--- src/rtl/cnn_pkg.sv ---
// Shared CNN datapath types: byte lanes, OFM reader FSM states and the ReLU clamp.
// Pure declarations, so there is no latency and no flow control.
package cnn_pkg;

   typedef logic [7:0] byte_t;

   localparam int LANES = 4;

   typedef enum logic [2:0] {IDLE, RD, LAT, SEND, FIN} ofm_rd_state_t;

   // Negative bytes clamp to zero; non-negative bytes pass through.
   function automatic byte_t relu(input byte_t b);
      return b[7] ? '0 : b;
   endfunction

endpackage

--- src/rtl/ofm_serializer.sv ---
// Holds one 4-byte OFM word and presents it lane 0 first; OFM_READER_RELU_EN clamps negative bytes.
// Load and advance take one cycle each; the byte index moves only on advance, so stalls hold the output.
module ofm_serializer
   import cnn_pkg::*;
(
   input  logic       clk,
   input  logic       rst,
   input  logic       load,
   input  logic       advance,
   input  byte_t      lane_data [0:LANES-1],
   output logic [1:0] byte_idx,
   output byte_t      out_data
);

   byte_t hold [0:LANES-1];

   always_ff @(posedge clk) begin
      if (rst) begin
         for (int i = 0; i < LANES; i++) hold[i] <= '0;
         byte_idx <= '0;
      end else if (load) begin
         for (int i = 0; i < LANES; i++) hold[i] <= lane_data[i];
         byte_idx <= '0;
      end else if (advance) begin
         byte_idx <= byte_idx + 2'd1;
      end
   end

   // The clamp sits on the output mux so it adds no pipeline stage.
   always_comb begin
`ifdef OFM_READER_RELU_EN
      out_data = relu(hold[byte_idx]);
`else
      out_data = hold[byte_idx];
`endif
   end

endmodule

--- src/rtl/ofm_reader.sv ---
// Drains DEPTH OFM words from base_addr onto a valid/ready byte stream; OFM_READER_RELU_EN clamps bytes.
// First byte appears 3 cycles after start; the FSM stalls in SEND while out_ready is low.
module ofm_reader
   import cnn_pkg::*;
#(
   parameter int DEPTH  = 25,
   parameter int ADDR_W = 32
) (
   input  logic              clk,
   input  logic              rst,
   input  logic              start,
   input  logic [ADDR_W-1:0] base_addr,
   output logic              mem_rd,
   output logic [ADDR_W-1:0] mem_addr,
   input  byte_t             mem_data [0:LANES-1],
   output byte_t             out_data,
   output logic              out_valid,
   input  logic              out_ready,
   output logic              out_last,
   output logic              busy,
   output logic              finished
);

   localparam int WORD_W = (DEPTH > 1) ? $clog2(DEPTH) : 1;
   localparam logic [WORD_W-1:0] LAST_WORD = WORD_W'(DEPTH - 1);

   ofm_rd_state_t     state_q, state_d;
   logic [ADDR_W-1:0] base_q;
   logic [WORD_W-1:0] word_q;
   logic [1:0]        byte_idx;
   logic              last_word;
   logic              word_done;

   assign last_word = (word_q == LAST_WORD);
   assign word_done = (state_q == SEND) && out_ready && (byte_idx == 2'd3);

   always_ff @(posedge clk) begin
      if (rst) state_q <= IDLE;
      else     state_q <= state_d;
   end

   always_ff @(posedge clk) begin
      if (rst) begin
         base_q <= '0;
         word_q <= '0;
      end else if (state_q == IDLE && start) begin
         base_q <= base_addr;
         word_q <= '0;
      end else if (word_done && !last_word) begin
         word_q <= word_q + WORD_W'(1);
      end
   end

   always_comb begin
      state_d   = state_q;
      mem_rd    = 1'b0;
      out_valid = 1'b0;
      finished  = 1'b0;
      case (state_q)
         IDLE: if (start) state_d = RD;
         RD: begin
            mem_rd  = 1'b1;
            state_d = LAT;
         end
         LAT:  state_d = SEND;
         SEND: begin
            out_valid = 1'b1;
            if (word_done) state_d = last_word ? FIN : RD;
         end
         FIN: begin
            finished = 1'b1;
            state_d  = IDLE;
         end
         default: state_d = IDLE;
      endcase
   end

   // Address wraps modulo 2^ADDR_W by design; no bounds check.
   assign mem_addr = base_q + ADDR_W'(word_q);
   assign busy     = (state_q != IDLE);
   assign out_last = (state_q == SEND) && (byte_idx == 2'd3) && last_word;

   ofm_serializer u_ser (
      .clk       (clk),
      .rst       (rst),
      .load      (state_q == LAT),
      .advance   ((state_q == SEND) && out_ready),
      .lane_data (mem_data),
      .byte_idx  (byte_idx),
      .out_data  (out_data)
   );

endmodule

--- config.mk ---
export PLATFORM = asap7
export DESIGN_NAME = ofm_reader
export DESIGN_NICKNAME = d
export VERILOG_FILES = /design/src/rtl/cnn_pkg.sv /design/src/rtl/ofm_serializer.sv /design/src/rtl/ofm_reader.sv
export SDC_FILE = /design/constraint.sdc
export NUM_CORES = 1
export LEC_CHECK = 0
export ABC_AREA = 1
export BUFFER_PORTS_ARGS = -buffer_cell BUFx2_ASAP7_75t_R
export CAP_MARGIN = 20
export CORE_ASPECT_RATIO = 1.1
export CORE_MARGIN = 1.2
export CORE_UTILIZATION = 60
export CORNER = WC
export DETAILED_ROUTE_END_ITERATION = 7
export GPL_TIMING_DRIVEN = 0
export PLACE_DENSITY = 0.88
export SLEW_MARGIN = 10
export SYNTH_ARGS = -nofsm -noshare
export SYNTH_HDL_FRONTEND = slang
export SYNTH_SLANG_ARGS = --single-unit
export TNS_END_PERCENT = 5
--- constraint.sdc ---
# times in ps, capacitances in fF
create_clock -name clk -period 970 [get_ports clk]
set_input_delay 145.5 -clock clk [delete_from_list [all_inputs] [get_ports clk]]
set_output_delay 145.5 -clock clk [all_outputs]
set_load 0.5 [all_outputs]
**Word level (Yosys, flattened, before mapping)**

Memories as Yosys holds them, arrays and structs flattened. A register that Yosys moved wholly into a read port is not among the register bits.
Index checks and enable logic that the tools add are counted.

- Add/sub/neg operators: 3
- Equality and inequality tests: 8
- Mux-type cells: 18
- Bitwise gates (word level): 4
- Reductions and logical operators: 12

Operators by type and width:

| kind | number |
|---|---|
| 32-bit by 5-bit adder with 32-bit output | 1 |
| 8-bit two-way mux | 4 |
| 3-bit case mux with 4 select lines | 1 |
| 3-bit two-way mux | 3 |
| 1-bit two-way mux | 8 |
| 3-bit by 2-bit equality test with 1-bit output, second input constant | 2 |
| 1-bit logical AND | 6 |
| 5-bit by 1-bit adder with 5-bit output, second input constant | 1 |
| 5-bit equality test, second input constant | 1 |
| 2-bit two-way mux | 2 |
| 2-bit != test, second input constant | 2 |
| 1-bit bitwise OR | 4 |
| 2-bit OR reduction | 2 |
| 3-bit by 1-bit equality test with 1-bit output, second input constant | 1 |
| 3-bit equality test, second input constant | 1 |
| 3-bit zero test | 1 |
| 3-bit nonzero test | 1 |
| 2-bit by 1-bit adder with 2-bit output, second input constant | 1 |
| 2-bit equality test, second input constant | 1 |
| 2-bit AND reduction | 1 |
| 1-bit zero test | 1 |

- Register bits after elaboration: 42
- RAM bits: 32
- Word-level logic and storage cells: 50
- Memories kept: 1

Memories:

| memory | words | bits a word | read ports | clocked after Yosys merged registers in | write ports | line | RTL |
|---|---|---|---|---|---|---|---|
| u_ser.hold | 4 | 8 | 1 | 1 | 4 | ofm_serializer.sv:15 | `byte_t hold [0:LANES-1];` |

**Logic depth before layout (Yosys ltp)**

Gate-level depths: netlist (run 1).

- Depth in word-level cells: 5
- Depth in mapped cells: 9
- Depth with buffers taken out: 8

**Cells and area by module**

Synthesis (run 1) repeated with hierarchy kept, for this count alone.

- Cell total of the unflattened synthesis: 609
- Area, all modules: 73.162 um^2

Modules (own cells, without submodules):

| module | times used | cells an instance | area an instance (um^2) | seq. area each (um^2) |
|---|---|---|---|---|
| ofm_reader | 1 | 427 | 47.750 | 11.664 |
| ofm_serializer | 1 | 182 | 25.413 | 10.498 |

**Least setup slack after synthesis (run 1)**

Ideal clock, no wire load.

- Path kind: register to output
- From: reg base_q[4]
- To: out mem_addr[14]
- Arrival: 375.3 ps
- Setup slack: 449.2 ps
- Cell stages (with the launch flop): 7
- Path through: DFFHQNx1 XNOR2x2 NOR2x1 AOI21x1 NOR2x2 NAND2x1 XOR2x2

- Word-level cells in the longest chain between the ends: 1

Ends and longest elaborated chain:

| item | line | RTL |
|---|---|---|
| from (decl) | ofm_reader.sv:28 | `logic [ADDR_W-1:0] base_q;` |
| from (signal assigned) | ofm_reader.sv:47 | `base_q <= base_addr;` |
| 32-bit by 5-bit adder with 32-bit output | ofm_reader.sv:79 | `assign mem_addr = base_q + ADDR_W'(word_q);` |
| to (decl) | ofm_reader.sv:14 | `output logic [ADDR_W-1:0] mem_addr,` |

Every way passes these cells.

**Worst setup path in the final report (run 1)**

- From: reg word_q[0]
- To: out mem_addr[18]

- Word-level cells in the longest chain between the ends: 1

Ends and longest elaborated chain:

| item | line | RTL |
|---|---|---|
| from (decl) | ofm_reader.sv:29 | `logic [WORD_W-1:0] word_q;` |
| from (signal assigned) | ofm_reader.sv:50 | `word_q <= word_q + WORD_W'(1);` |
| 32-bit by 5-bit adder with 32-bit output | ofm_reader.sv:79 |  |

Every way passes these cells.

==> flow_metrics.env, run 1 <==
export IMPL_status="complete, no violations"
export IMPL_p_leak_nw=938
export IMPL_die_h_um=13.4
export IMPL_period_needed_ps=687
export IMPL_clockBufferDepth=2
export IMPL_power_density_nw_per_um2=2450
export IMPL_cts_setup_buffers=0
export IMPL_hp_start="rst"
export IMPL_clkPwrFrac_pct=26.2
export IMPL_yosysSeqAreaShare_pct=33.8
export IMPL_clk_pin_slew_ps=39
export IMPL_hold_viol=0
export IMPL_setup_violations=0
export IMPL_worst_pin_slew_ps=122
export IMPL_cts_root_buf="BUFx4"
export IMPL_layout_commonest_cell="BUFx2"
export IMPL_grt_max_degree=14
export IMPL_drc=0
export IMPL_grt_overflow_total=0
export IMPL_fin_nets=736
export IMPL_syn_to_final_growth_pct=18.7
export IMPL_synthesis_area_um2=65.5
export IMPL_cap_violations=0
export IMPL_drt_wl_total_mm=1.34
export IMPL_multi_input_area_um2=35.5
export IMPL_synth_seq_cells=76
export IMPL_track_usage_pct=10.1
export IMPL_fin_skew_ps=6.65
export IMPL_drtIter0Drc=95
export IMPL_die_width_um=12.4
export IMPL_cp_required_ps=825
export IMPL_start_util_pct=61.4
export IMPL_worstPathArrival_ps=541
export IMPL_ioPinCount=113
export IMPL_cts_num_sinks=76
export IMPL_switchingPower_mw=0.0555
export IMPL_crit_type="reg -> out"
export IMPL_drv_slew=0
export IMPL_cp_max_fo=7
export IMPL_port_buffers=112
export IMPL_die_area_um2=165
export IMPL_cp_slowest_stage_delay_ps=85
export IMPL_vias_per_cell=6.42
export IMPL_slowest_stage="DFFHQNx1"
export IMPL_dp_cells=736
export IMPL_fin_tns_setup_ps=0
export IMPL_cts_buffers=9
export IMPL_post_cts_resized=0
export IMPL_crit_family="simple AND/OR/NAND/NOR gates"
export IMPL_slew_limit_headroom_pct=61.8
export IMPL_p_comb_share_pct=25.9
export IMPL_swShare_pct=29.1
export IMPL_synth_avg_cell_area_um2=0.120
export IMPL_routedWlPerCell_um=1.79
export IMPL_ff2ff_setup_slack_ps=536
export IMPL_pwr_share_seq_pct=48.0
export IMPL_ff2ff_path_depth=8
export IMPL_critPathBufInv=3
export IMPL_firstDrtPassIters=4
export IMPL_r2r_start="state_q[2]$_SDFFE_PP0P_"
export IMPL_rows=40
export IMPL_crit_chain="BUFx6f -> NOR2x2 -> FAx1 -> NOR2x1 -> NAND3x1 -> AOI21x1 -> INVx1 -> OAI21x1 -> NAND2x1 -> BUFx2"
export IMPL_hold_end="state_q[1]$_SDFFE_PP0P_"
export IMPL_cts_tree="built"
export IMPL_drive_gt1_share_pct=39.5
export IMPL_clk_latency_ps=95
export IMPL_syn_inst=544
export IMPL_nFillCells=552
export IMPL_grt_setup_unrepaired="false"
export IMPL_p_total_mw=0.191
export IMPL_stdcell_count=751
export IMPL_cts_hold_buf=0
export IMPL_hp_class="in -> reg"
export IMPL_yosys_warnings=1
export IMPL_max_freq_mhz=1460
export IMPL_start_kind="flop"
export IMPL_seq_area_um2=22.2
export IMPL_ys_types=29
export IMPL_grt_pass1_wl_mm=2.17
export IMPL_whs_path_depth=2
export IMPL_cts_max_level=3
export IMPL_ir_drop_mv=1.31
export IMPL_final_cell_mix="BUFx2 (163), INVx1 (83), DFFHQNx1 (76)"
export IMPL_syn_nets=613
export IMPL_place_congestion=0.540
export IMPL_dp_hpwl_mm=1.09
export IMPL_worstSetupEndpointType="output pin"
export IMPL_intPower_mw=0.134
export IMPL_via_count=4824
export IMPL_grt_pass1_vias=4835
export IMPL_r2r_end="base_q[5]$_SDFFE_PP0P_"
export IMPL_core_area_um2=107
export IMPL_diodes=0
export IMPL_fin_crit_sh_pct=70.8
export IMPL_ant_nets=0
metal layers:
layer  GRT usage (%)  wire length, um  vias to the layer above
M7                 0                0                        -
M6                 0                0                        0
M5              4.35               73                        0
M4              3.91              165                       68
M3              20.2              652                      271
M2              21.2              452                     2504
M1                 -                -                     1981
per-stage QoR:
step | utilization, % | instance area [um^2] | hold slack, ps | setup slack (ps)
after detailed placement | 71.2 | 76.0 | 99.0 | 389
after floorplan | - | 65.5 | 97.2 | 449
final | 72.9 | 77.8 | 63.1 | 283
after CTS | 72.9 | 77.8 | 62.4 | 281
after global placement | 71.2 | 76.0 | 99.6 | 396
after global routing | 72.9 | 77.8 | 57.7 | 250
power groups by stage:
stage | logic (mW) | registers, mW | clock network (mW)
finish | 0.0494 | 0.0916 | 0.0499
global route | 0.0522 | 0.0922 | 0.0526
CTS | 0.0496 | 0.0916 | 0.0501
detailed placement | 0.0493 | 0.0946 | 0
global placement | 0.0486 | 0.0945 | 0
floorplan | 0.0360 | 0.0936 | 0
flip-flops by register name, summed over array words and instances, names as in the netlist, named ones only:
register	cells
base_q	32
u_ser.hold	32
word_q	5
state_q	3
u_ser.byte_idx	2
worst register-to-register path: stages (launching register included):
cell and delay [ps]:
DFFHQNx1 101, NAND2x1 49, NOR2x1 33, NAND2x1 31
BUFx3 53, BUFx3 60, NAND2x1 20, OA211x2 55
BUFx2 30
synth_stat cells:
cell	n	area share [%]
INVx1	83	5.5
DFFHQNx1	76	34
NAND2x1	75	10
BUFx2	51	5.7
AO21x1	40	5.3
NOR2x1	35	4.7
AO22x1	32	6.4
OA211x2	32	5.7
XOR2x2	19	4.6
AOI21x1	18	3.2
AND3x1	11	1.5
NAND3x1	11	2.7
AND2x2	10	1.3
OAI21x1	9	1.6
NOR3x1	6	1.5
XNOR2x2	6	1.5
OA21x2	5	0.78
OR3x1	5	0.67
BUFx3	4	0.53
NOR2x2	4	0.89
OR2x2	3	0.40
AND4x1	2	0.31
AND5x1	1	0.18
BUFx6f	1	0.22
FAx1	1	0.31
INVx2	1	0.089
MAJx2	1	0.20
NAND2x2	1	0.22
OR4x1	1	0.16
final cells by class:
| cell class | count | share of cell area (%) |
|---|---|---|
| buffer | 56 | 5.42 |
| sequential | 76 | 28.5 |
| inverter | 84 | 4.74 |
| timing repair buffer | 112 | 10.5 |
| clock inverter | 5 | 0.525 |
| tap | 80 | 3.00 |
| multi-input combinational | 328 | 45.6 |
| clock buffer | 10 | 1.74 |
worst max-delay path by stage:
stage                                start      endpoint  slack (ps)  depth (start not counted)
floorplan           base_q[4]$_SDFFE_PP0P_  mem_addr[14]         449                          6
global placement    word_q[2]$_SDFFE_PP0P_  mem_addr[17]         396                          8
detailed placement  base_q[0]$_SDFFE_PP0P_  mem_addr[18]         389                          9
CTS                 base_q[0]$_SDFFE_PP0P_  mem_addr[18]         281                          9
global route        word_q[2]$_SDFFE_PP0P_  mem_addr[14]         250                          8
finish              word_q[0]$_SDFFE_PP0P_  mem_addr[18]         283                         10
logic make-up after synthesis:
logic type,count (synthesis),share of synthesized area (%)
flip-flops,76,33.8
AO/OA/AOI/OAI,136,23.0
AND/OR/NAND/NOR,165,24.5
buffers and inverters,140,12.1
XOR/XNOR,25,6.12
adder cells (fa/ha/maj),2,0.512
Note: power is estimated with default switching activity, not from simulation.
==> inputs of run 2 (changes only) <==
--- a/config.mk
+++ b/config.mk
@@ -5,16 +5,16 @@
 export SDC_FILE = /design/constraint.sdc
 export NUM_CORES = 1
 export LEC_CHECK = 0
-export ABC_AREA = 1
+export ABC_AREA = 0
 export BUFFER_PORTS_ARGS = -buffer_cell BUFx2_ASAP7_75t_R
 export CAP_MARGIN = 20
 export CORE_ASPECT_RATIO = 1.1
 export CORE_MARGIN = 1.2
-export CORE_UTILIZATION = 60
+export CORE_UTILIZATION = 50
 export CORNER = WC
 export DETAILED_ROUTE_END_ITERATION = 7
 export GPL_TIMING_DRIVEN = 0
-export PLACE_DENSITY = 0.88
+export PLACE_DENSITY = 0.79
 export SLEW_MARGIN = 10
 export SYNTH_ARGS = -nofsm -noshare
 export SYNTH_HDL_FRONTEND = slang
==> constraint.sdc (replaced) <==
# times in ps, capacitances in fF
create_clock -name clk -period 550 [get_ports clk]
set_input_delay 82.5 -clock clk [delete_from_list [all_inputs] [get_ports clk]]
set_output_delay 82.5 -clock clk [all_outputs]
set_load 0.5 [all_outputs]
==> run 2 against run 1 <==
  * The flow now finishes with violations (setup timing)
  * Design area shrank 3.7%
  * Die area rose by 7.9%
  * Non-clock buffer count grew 20
  * Flip-flop and latch count unchanged
  * Cell count is 7.1% lower
  * Clock-buffer cell count grew 4
  * Register-to-register slack got worse by 430 ps
  * Largest power group unchanged
==> flow_metrics.env, run 2 <==
export IMPL_reg_top3="base_q x32, u_ser.hold x32, word_q x5"
export IMPL_synthSimpleGateAreaFrac_pct=19.9
export IMPL_drv_slew=0
export IMPL_die_width_um=12.8
export IMPL_power_density_nw_per_um2=4440
export IMPL_grt_pass1_vias=4506
export IMPL_worstPathArrival_ps=554
export IMPL_intPower_mw=0.248
export IMPL_die_h_um=13.9
export IMPL_violations="setup timing"
export IMPL_ff2ff_setup_slack_ps=104
export IMPL_synth_compound_area_share_pct=22.6
export IMPL_cts_max_level=3
export IMPL_dp_hpwl_mm=1.02
export IMPL_cts_hold_buf=0
export IMPL_ys_types=30
export IMPL_synthTopCellsByArea="DFFHQNx1 (37%), OA211x2 (8.2%), AO22x1 (7.0%)"
export IMPL_via_count=4807
export IMPL_swShare_pct=25.2
export IMPL_rows=41
export IMPL_start_util_pct=52.2
export IMPL_ir_drop_mv=3.36
export IMPL_dr_wl_m3_um=615
export IMPL_setup_violations=27
export IMPL_diodes=0
export IMPL_synth_avg_cell_area_um2=0.127
export IMPL_place_area_um2=70.5
export IMPL_final_cell_mix="BUFx2 (173), DFFHQNx1 (76), INVx1 (57)"
export IMPL_p_leak_nw=965
export IMPL_synthAdderAreaFrac_pct=1.22
export IMPL_drive_gt1_share_pct=49.5
export IMPL_synth_xor_xnor_area_share_pct=7.76
export IMPL_yosysSeqAreaShare_pct=37.0
export IMPL_cts_num_sinks=76
export IMPL_synth_comb_area_leader="compound AO/OA/AOI/OAI gates"
export IMPL_slew_limit_headroom_pct=55.5
export IMPL_cp_max_fo=5
export IMPL_p_total_mw=0.333
export IMPL_core_area_um2=115
export IMPL_grt_max_degree=14
export IMPL_yosys_warnings=1
export IMPL_port_buffers=112
export IMPL_holdWs_ps=14.6
export IMPL_status="finished, violations left"
export IMPL_synthTopCellsByCount="DFFHQNx1 (76), INVx1 (58), BUFx2 (55)"
export IMPL_cts_tree="built"
export IMPL_clk_pin_slew_ps=39
export IMPL_clk_latency_ps=94
export IMPL_max_freq_mhz=1570
export IMPL_synth_most_common_cell="DFFHQNx1"
export IMPL_wl_m2_um=536
export IMPL_grt_overflow_total=0
export IMPL_cp_required_ps=468
export IMPL_worstSetupEndpointType="output pin"
export IMPL_routedWlPerCell_um=1.97
export IMPL_hold_viol=0
export IMPL_dp_cells=664
export IMPL_synth_seq_cells=76
export IMPL_syn_to_final_growth_pct=25.0
export IMPL_switchingPower_mw=0.0839
export IMPL_async_reset_ff_share_pct=0
export IMPL_syn_nets=539
export IMPL_grt_pass1_wl_mm=2.15
export IMPL_layout_commonest_cell="BUFx2"
export IMPL_cts_buffers=9
export IMPL_m4WireLength_um=145
export IMPL_stdcell_count=698
export IMPL_design_area_um2=74.9
export IMPL_fin_crit_sh_pct=116
export IMPL_fin_skew_ps=6.57
export IMPL_clkPwrFrac_pct=33.5
export IMPL_firstDrtPassIters=4
export IMPL_period_needed_ps=637
export IMPL_fin_nets=680
export IMPL_worst_pin_slew_ps=142
export IMPL_crit_type="reg -> out"
export IMPL_synthesis_area_um2=59.9
export IMPL_cap_violations=0
export IMPL_pwr_share_seq_pct=46.2
export IMPL_synthFlopType="DFFHQNx1"
export IMPL_synth_top_cell_by_area="DFFHQNx1"
export IMPL_clockBufferDepth=2
export IMPL_p_comb_share_pct=20.3
export IMPL_grt_setup_unrepaired="true"
export IMPL_hp_class="in -> reg"
export IMPL_vias_per_cell=6.89
export IMPL_drt_wl_total_mm=1.37
export IMPL_syn_inst=470
export IMPL_yosysTopAreaCellShare_pct=37.0
export IMPL_ant_nets=0
export IMPL_drtIter0Drc=79
export IMPL_place_congestion=0.566
export IMPL_postLayoutSetupSlackWorst_ps=-86.6
export IMPL_drc=0
export IMPL_die_area_um2=178
export IMPL_track_usage_pct=9.29
export IMPL_ioPinCount=113
export IMPL_fin_tns_setup_ps=-1774
export IMPL_cts_root_buf="BUFx4"
export IMPL_start_kind="flop"
run 2: cell count changes after synthesis, sizes merged, moves of 11 or more:
cell   delta
NAND2    -38
AO21     -13
XNOR2    +11
AOI21    -16
NAND3    -11
NOR2     -21
INV      -26
run 2: layer usage:
| metal | GRT usage, % | vias up | share of wire (%) |
|---|---|---|---|
| M1 | - | 1871 | - |
| M2 | 21.4 | 2544 | 39 |
| M3 | 17.1 | 319 | 45 |
| M4 | 3.07 | 73 | 11 |
| M5 | 4.23 | 0 | 5.5 |
| M6 | 0 | 0 | 0 |
| M7 | 0 | - | 0 |
run 2: logic make-up after synthesis:
group / after synthesis
and+or+nand+nor: 126
AOI/OAI and AO/OA: 118
buffers and inverters: 116
adders and majority gates: 5
DFF: 76
xor gates and xnor gates: 29
run 2: timing repair:
action                     CTS  global route
setup buffers               13             4
setup endpoints to repair   28            27
pin swaps                   17             9
gates resized for setup     14             4
cloned                       0             1
run 2: metrics by stage:
step           setup slack (ps)  utilization, %
2_1_floorplan              38.2               -
3_3_place_gp              -9.75            61.4
3_5_place_dp              -13.7            61.4
4_1_cts                   -91.5            64.9
5_1_grt                    -104            65.3
6_report                  -86.6            65.3
run 2: cell type report:
type                    count  area [um^2]
multi-input cells         278         31.2
plain buffers              58         4.45
well taps                  82         2.39
repair buffers            130         9.71
clock inverters             2        0.190
inverters                  58         2.55
flip-flops and latches     76         22.2
clock buffers              14         2.23
fillers                   607         39.8
run 2: power by group through the flow:
stage	Clock (mW)	Combinational (mW)	Sequential (mW)
after floorplan	0	0.0464	0.157
after global placement	0	0.0654	0.158
after detailed placement	0	0.0661	0.159
after CTS	0.112	0.0678	0.153
after global routing	0.116	0.0713	0.154
final	0.111	0.0676	0.154
run 2: critical path: stages, from the launching register on:
cell	delay, ps
DFFHQNx1	104
OA211x2	68
OR3x1	58
OA22x2	53
BUFx6f	32
OR5x1	81
AND2x2	38
BUFx3	25
run 2: final timing paths:
kind / cells after the start / end / startpoint
max: 7 / mem_addr[19] / word_q[1]$_SDFFE_PP0P_
max reg2reg: 5 / word_q[1]$_SDFFE_PP0P_ / state_q[2]$_SDFFE_PP0P_
min reg2reg: 2 / u_ser.hold[0][7]$_SDFFCE_PN0P_ / u_ser.hold[0][7]$_SDFFCE_PN0P_
min: 2 / u_ser.hold[0][2]$_SDFFCE_PN0P_ / mem_data[26]
==> inputs of run 3 (changes only) <==
--- a/config.mk
+++ b/config.mk
@@ -8,13 +8,15 @@
 export ABC_AREA = 0
 export BUFFER_PORTS_ARGS = -buffer_cell BUFx2_ASAP7_75t_R
 export CAP_MARGIN = 20
+export CELL_PAD_IN_SITES_DETAIL_PLACEMENT = 1
+export CELL_PAD_IN_SITES_GLOBAL_PLACEMENT = 1
 export CORE_ASPECT_RATIO = 1.1
 export CORE_MARGIN = 1.2
-export CORE_UTILIZATION = 50
+export CORE_UTILIZATION = 38
 export CORNER = WC
 export DETAILED_ROUTE_END_ITERATION = 7
 export GPL_TIMING_DRIVEN = 0
-export PLACE_DENSITY = 0.79
+export PLACE_DENSITY_LB_ADDON = 0.1
 export SLEW_MARGIN = 10
 export SYNTH_ARGS = -nofsm -noshare
 export SYNTH_HDL_FRONTEND = slang
==> run 3 against run 2 <==
  * Critical path type unchanged
  * Register-to-register slack lost 12 ps
  * Flip-flop and latch count is the same
  * First-iteration DRC count grew 37%
  * The run still ends with setup timing unresolved
  * Total power shrank 4.6%
  * Non-clock buffer count shrank 5
  * Combinational power grew 0.7%
  * Sequential share of layout area grew 0.098 points
  * Design area shrank 0.33%
  * Largest power group unchanged
==> flow_metrics.env, run 3 (synthesis results as in run 2) <==
export IMPL_diodes=0
export IMPL_drv_slew=0
export IMPL_status="finished, violations left"
export IMPL_cts_tree="built"
export IMPL_die_width_um=14.4
export IMPL_via_count=4636
export IMPL_cts_num_sinks=76
export IMPL_cap_violations=0
export IMPL_violations="setup timing"
export IMPL_rows=48
export IMPL_start_util_pct=38.9
export IMPL_grt_max_degree=13
export IMPL_cts_buffers=9
export IMPL_grt_pass1_wl_mm=2.35
export IMPL_fin_skew_ps=6.38
export IMPL_whs_path_depth=2
export IMPL_ioPinCount=113
export IMPL_hp_class="in -> reg"
export IMPL_port_buffers=112
export IMPL_drc=0
export IMPL_period_needed_ps=652
export IMPL_worstSetupEndpointType="output pin"
export IMPL_postLayoutSetupSlackWorst_ps=-102
export IMPL_firstDrtPassIters=3
export IMPL_switchingPower_mw=0.0828
export IMPL_ff2ff_path_depth=6
export IMPL_cts_root_buf="BUFx4"
export IMPL_die_area_um2=224
export IMPL_worstPathArrival_ps=570
export IMPL_die_h_um=15.6
export IMPL_grt_overflow_total=0
export IMPL_routedWlPerCell_um=2.13
export IMPL_drtIter0Drc=108
export IMPL_pwr_share_seq_pct=48.6
export IMPL_place_congestion=0.560
export IMPL_ant_nets=0
export IMPL_clk_pin_slew_ps=38
export IMPL_core_area_um2=154
export IMPL_swShare_pct=26.1
export IMPL_intPower_mw=0.233
export IMPL_pre_cts_ws_ps=-25.0
export IMPL_clkPwrFrac_pct=30.0
export IMPL_p_leak_nw=949
export IMPL_dp_hpwl_mm=1.18
export IMPL_cts_max_level=3
export IMPL_start_kind="flop"
export IMPL_cp_max_fo=8
export IMPL_grt_pass1_vias=4650
export IMPL_slew_limit_headroom_pct=51.5
export IMPL_clockBufferDepth=2
export IMPL_clk_latency_ps=94
export IMPL_layout_commonest_cell="BUFx2"
export IMPL_fin_nets=675
export IMPL_hold_viol=0
export IMPL_crit_type="reg -> out"
export IMPL_ir_drop_mv=1.37
export IMPL_reg_top3="base_q x32, u_ser.hold x32, word_q x5"
export IMPL_drt_wl_total_mm=1.50
export IMPL_track_usage_pct=8.29
export IMPL_setup_violations=27
export IMPL_max_freq_mhz=1530
export IMPL_final_cell_mix="BUFx2 (168), DFFHQNx1 (76), INVx1 (57)"
export IMPL_power_density_nw_per_um2=4250
export IMPL_drive_gt1_share_pct=49.3
export IMPL_cts_hold_buf=0
export IMPL_ff2ff_setup_slack_ps=93
export IMPL_worst_pin_slew_ps=155
export IMPL_p_total_mw=0.317
export IMPL_p_comb_share_pct=21.5
export IMPL_syn_to_final_growth_pct=24.6
export IMPL_cp_required_ps=468
export IMPL_vias_per_cell=6.56
export IMPL_fin_crit_sh_pct=119
export IMPL_grt_setup_unrepaired="true"
## run 3: timing repair
| item | CTS | global route |
|---|---|---|
| hold endpoints to repair | 0 | 0 |
| pin swaps | 13 | 11 |
| setup buffers | 8 | 5 |
| setup endpoints to repair | 28 | 28 |
| gates resized for setup | 14 | 7 |
## run 3: power groups by stage
stage	clock network, mW	logic (mW)	registers [mW]
finish	0.0951	0.0681	0.154
global route	0.100	0.0725	0.155
CTS	0.0969	0.0688	0.154
detailed placement	0	0.0672	0.159
global placement	0	0.0666	0.159
floorplan	0	0.0464	0.157
## run 3: final timing paths
kind,startpoint,to
max,word_q[1]$_SDFFE_PP0P_,mem_addr[19]
min,mem_data[14],u_ser.hold[2][6]$_SDFFCE_PN0P_
max reg2reg,state_q[2]$_SDFFE_PP0P_,base_q[8]$_SDFFE_PP0P_
min reg2reg,u_ser.hold[3][0]$_SDFFCE_PN0P_,u_ser.hold[3][0]$_SDFFCE_PN0P_
## run 3: routing by layer
metal | up-vias | track usage [%] | wire (um)
M1 | 1861 | - | -
M2 | 2495 | 16.8 | 575
M3 | 211 | 17.5 | 754
M4 | 69 | 2.67 | 108
M5 | 0 | 3.27 | 66
M6 | 0 | 0 | 0
M7 | - | 0 | 0
## run 3: layout make-up
type                       instances  area, um^2
buffer                            58        4.45
clock buffer                      14        1.82
clock inverter                     2       0.146
fill                            1087        79.3
inverter                          58        2.55
multi-input combinational        278        31.4
sequential                        76        22.2
tap                               96        2.80
timing repair buffer             125        9.37
## run 3: through the flow
step / cell area, um^2 / util [%] / TNS (ps) / hold WS, ps / instances
2_1_floorplan: 59.9 / - / 0 / 94.0 / 470
3_5_place_dp: 70.9 / 46.0 / -115 / 98.6 / 678
6_report: 74.7 / 48.5 / -2043 / 15.9 / 707
5_1_grt: 74.7 / 48.5 / -2721 / 7.18 / 707
4_1_cts: 73.9 / 48.0 / -2141 / 11.5 / 702
3_3_place_gp: 70.9 / 46.0 / -96.5 / 97.7 / 678
## run 3: worst max-delay path, cell delays in order, from the launching register on
cell      delay (ps)
DFFHQNx1         110
OA211x2           75
OR3x1             59
OA22x2            52
BUFx6f            34
OR5x1             81
AND2x2            37
BUFx3             25
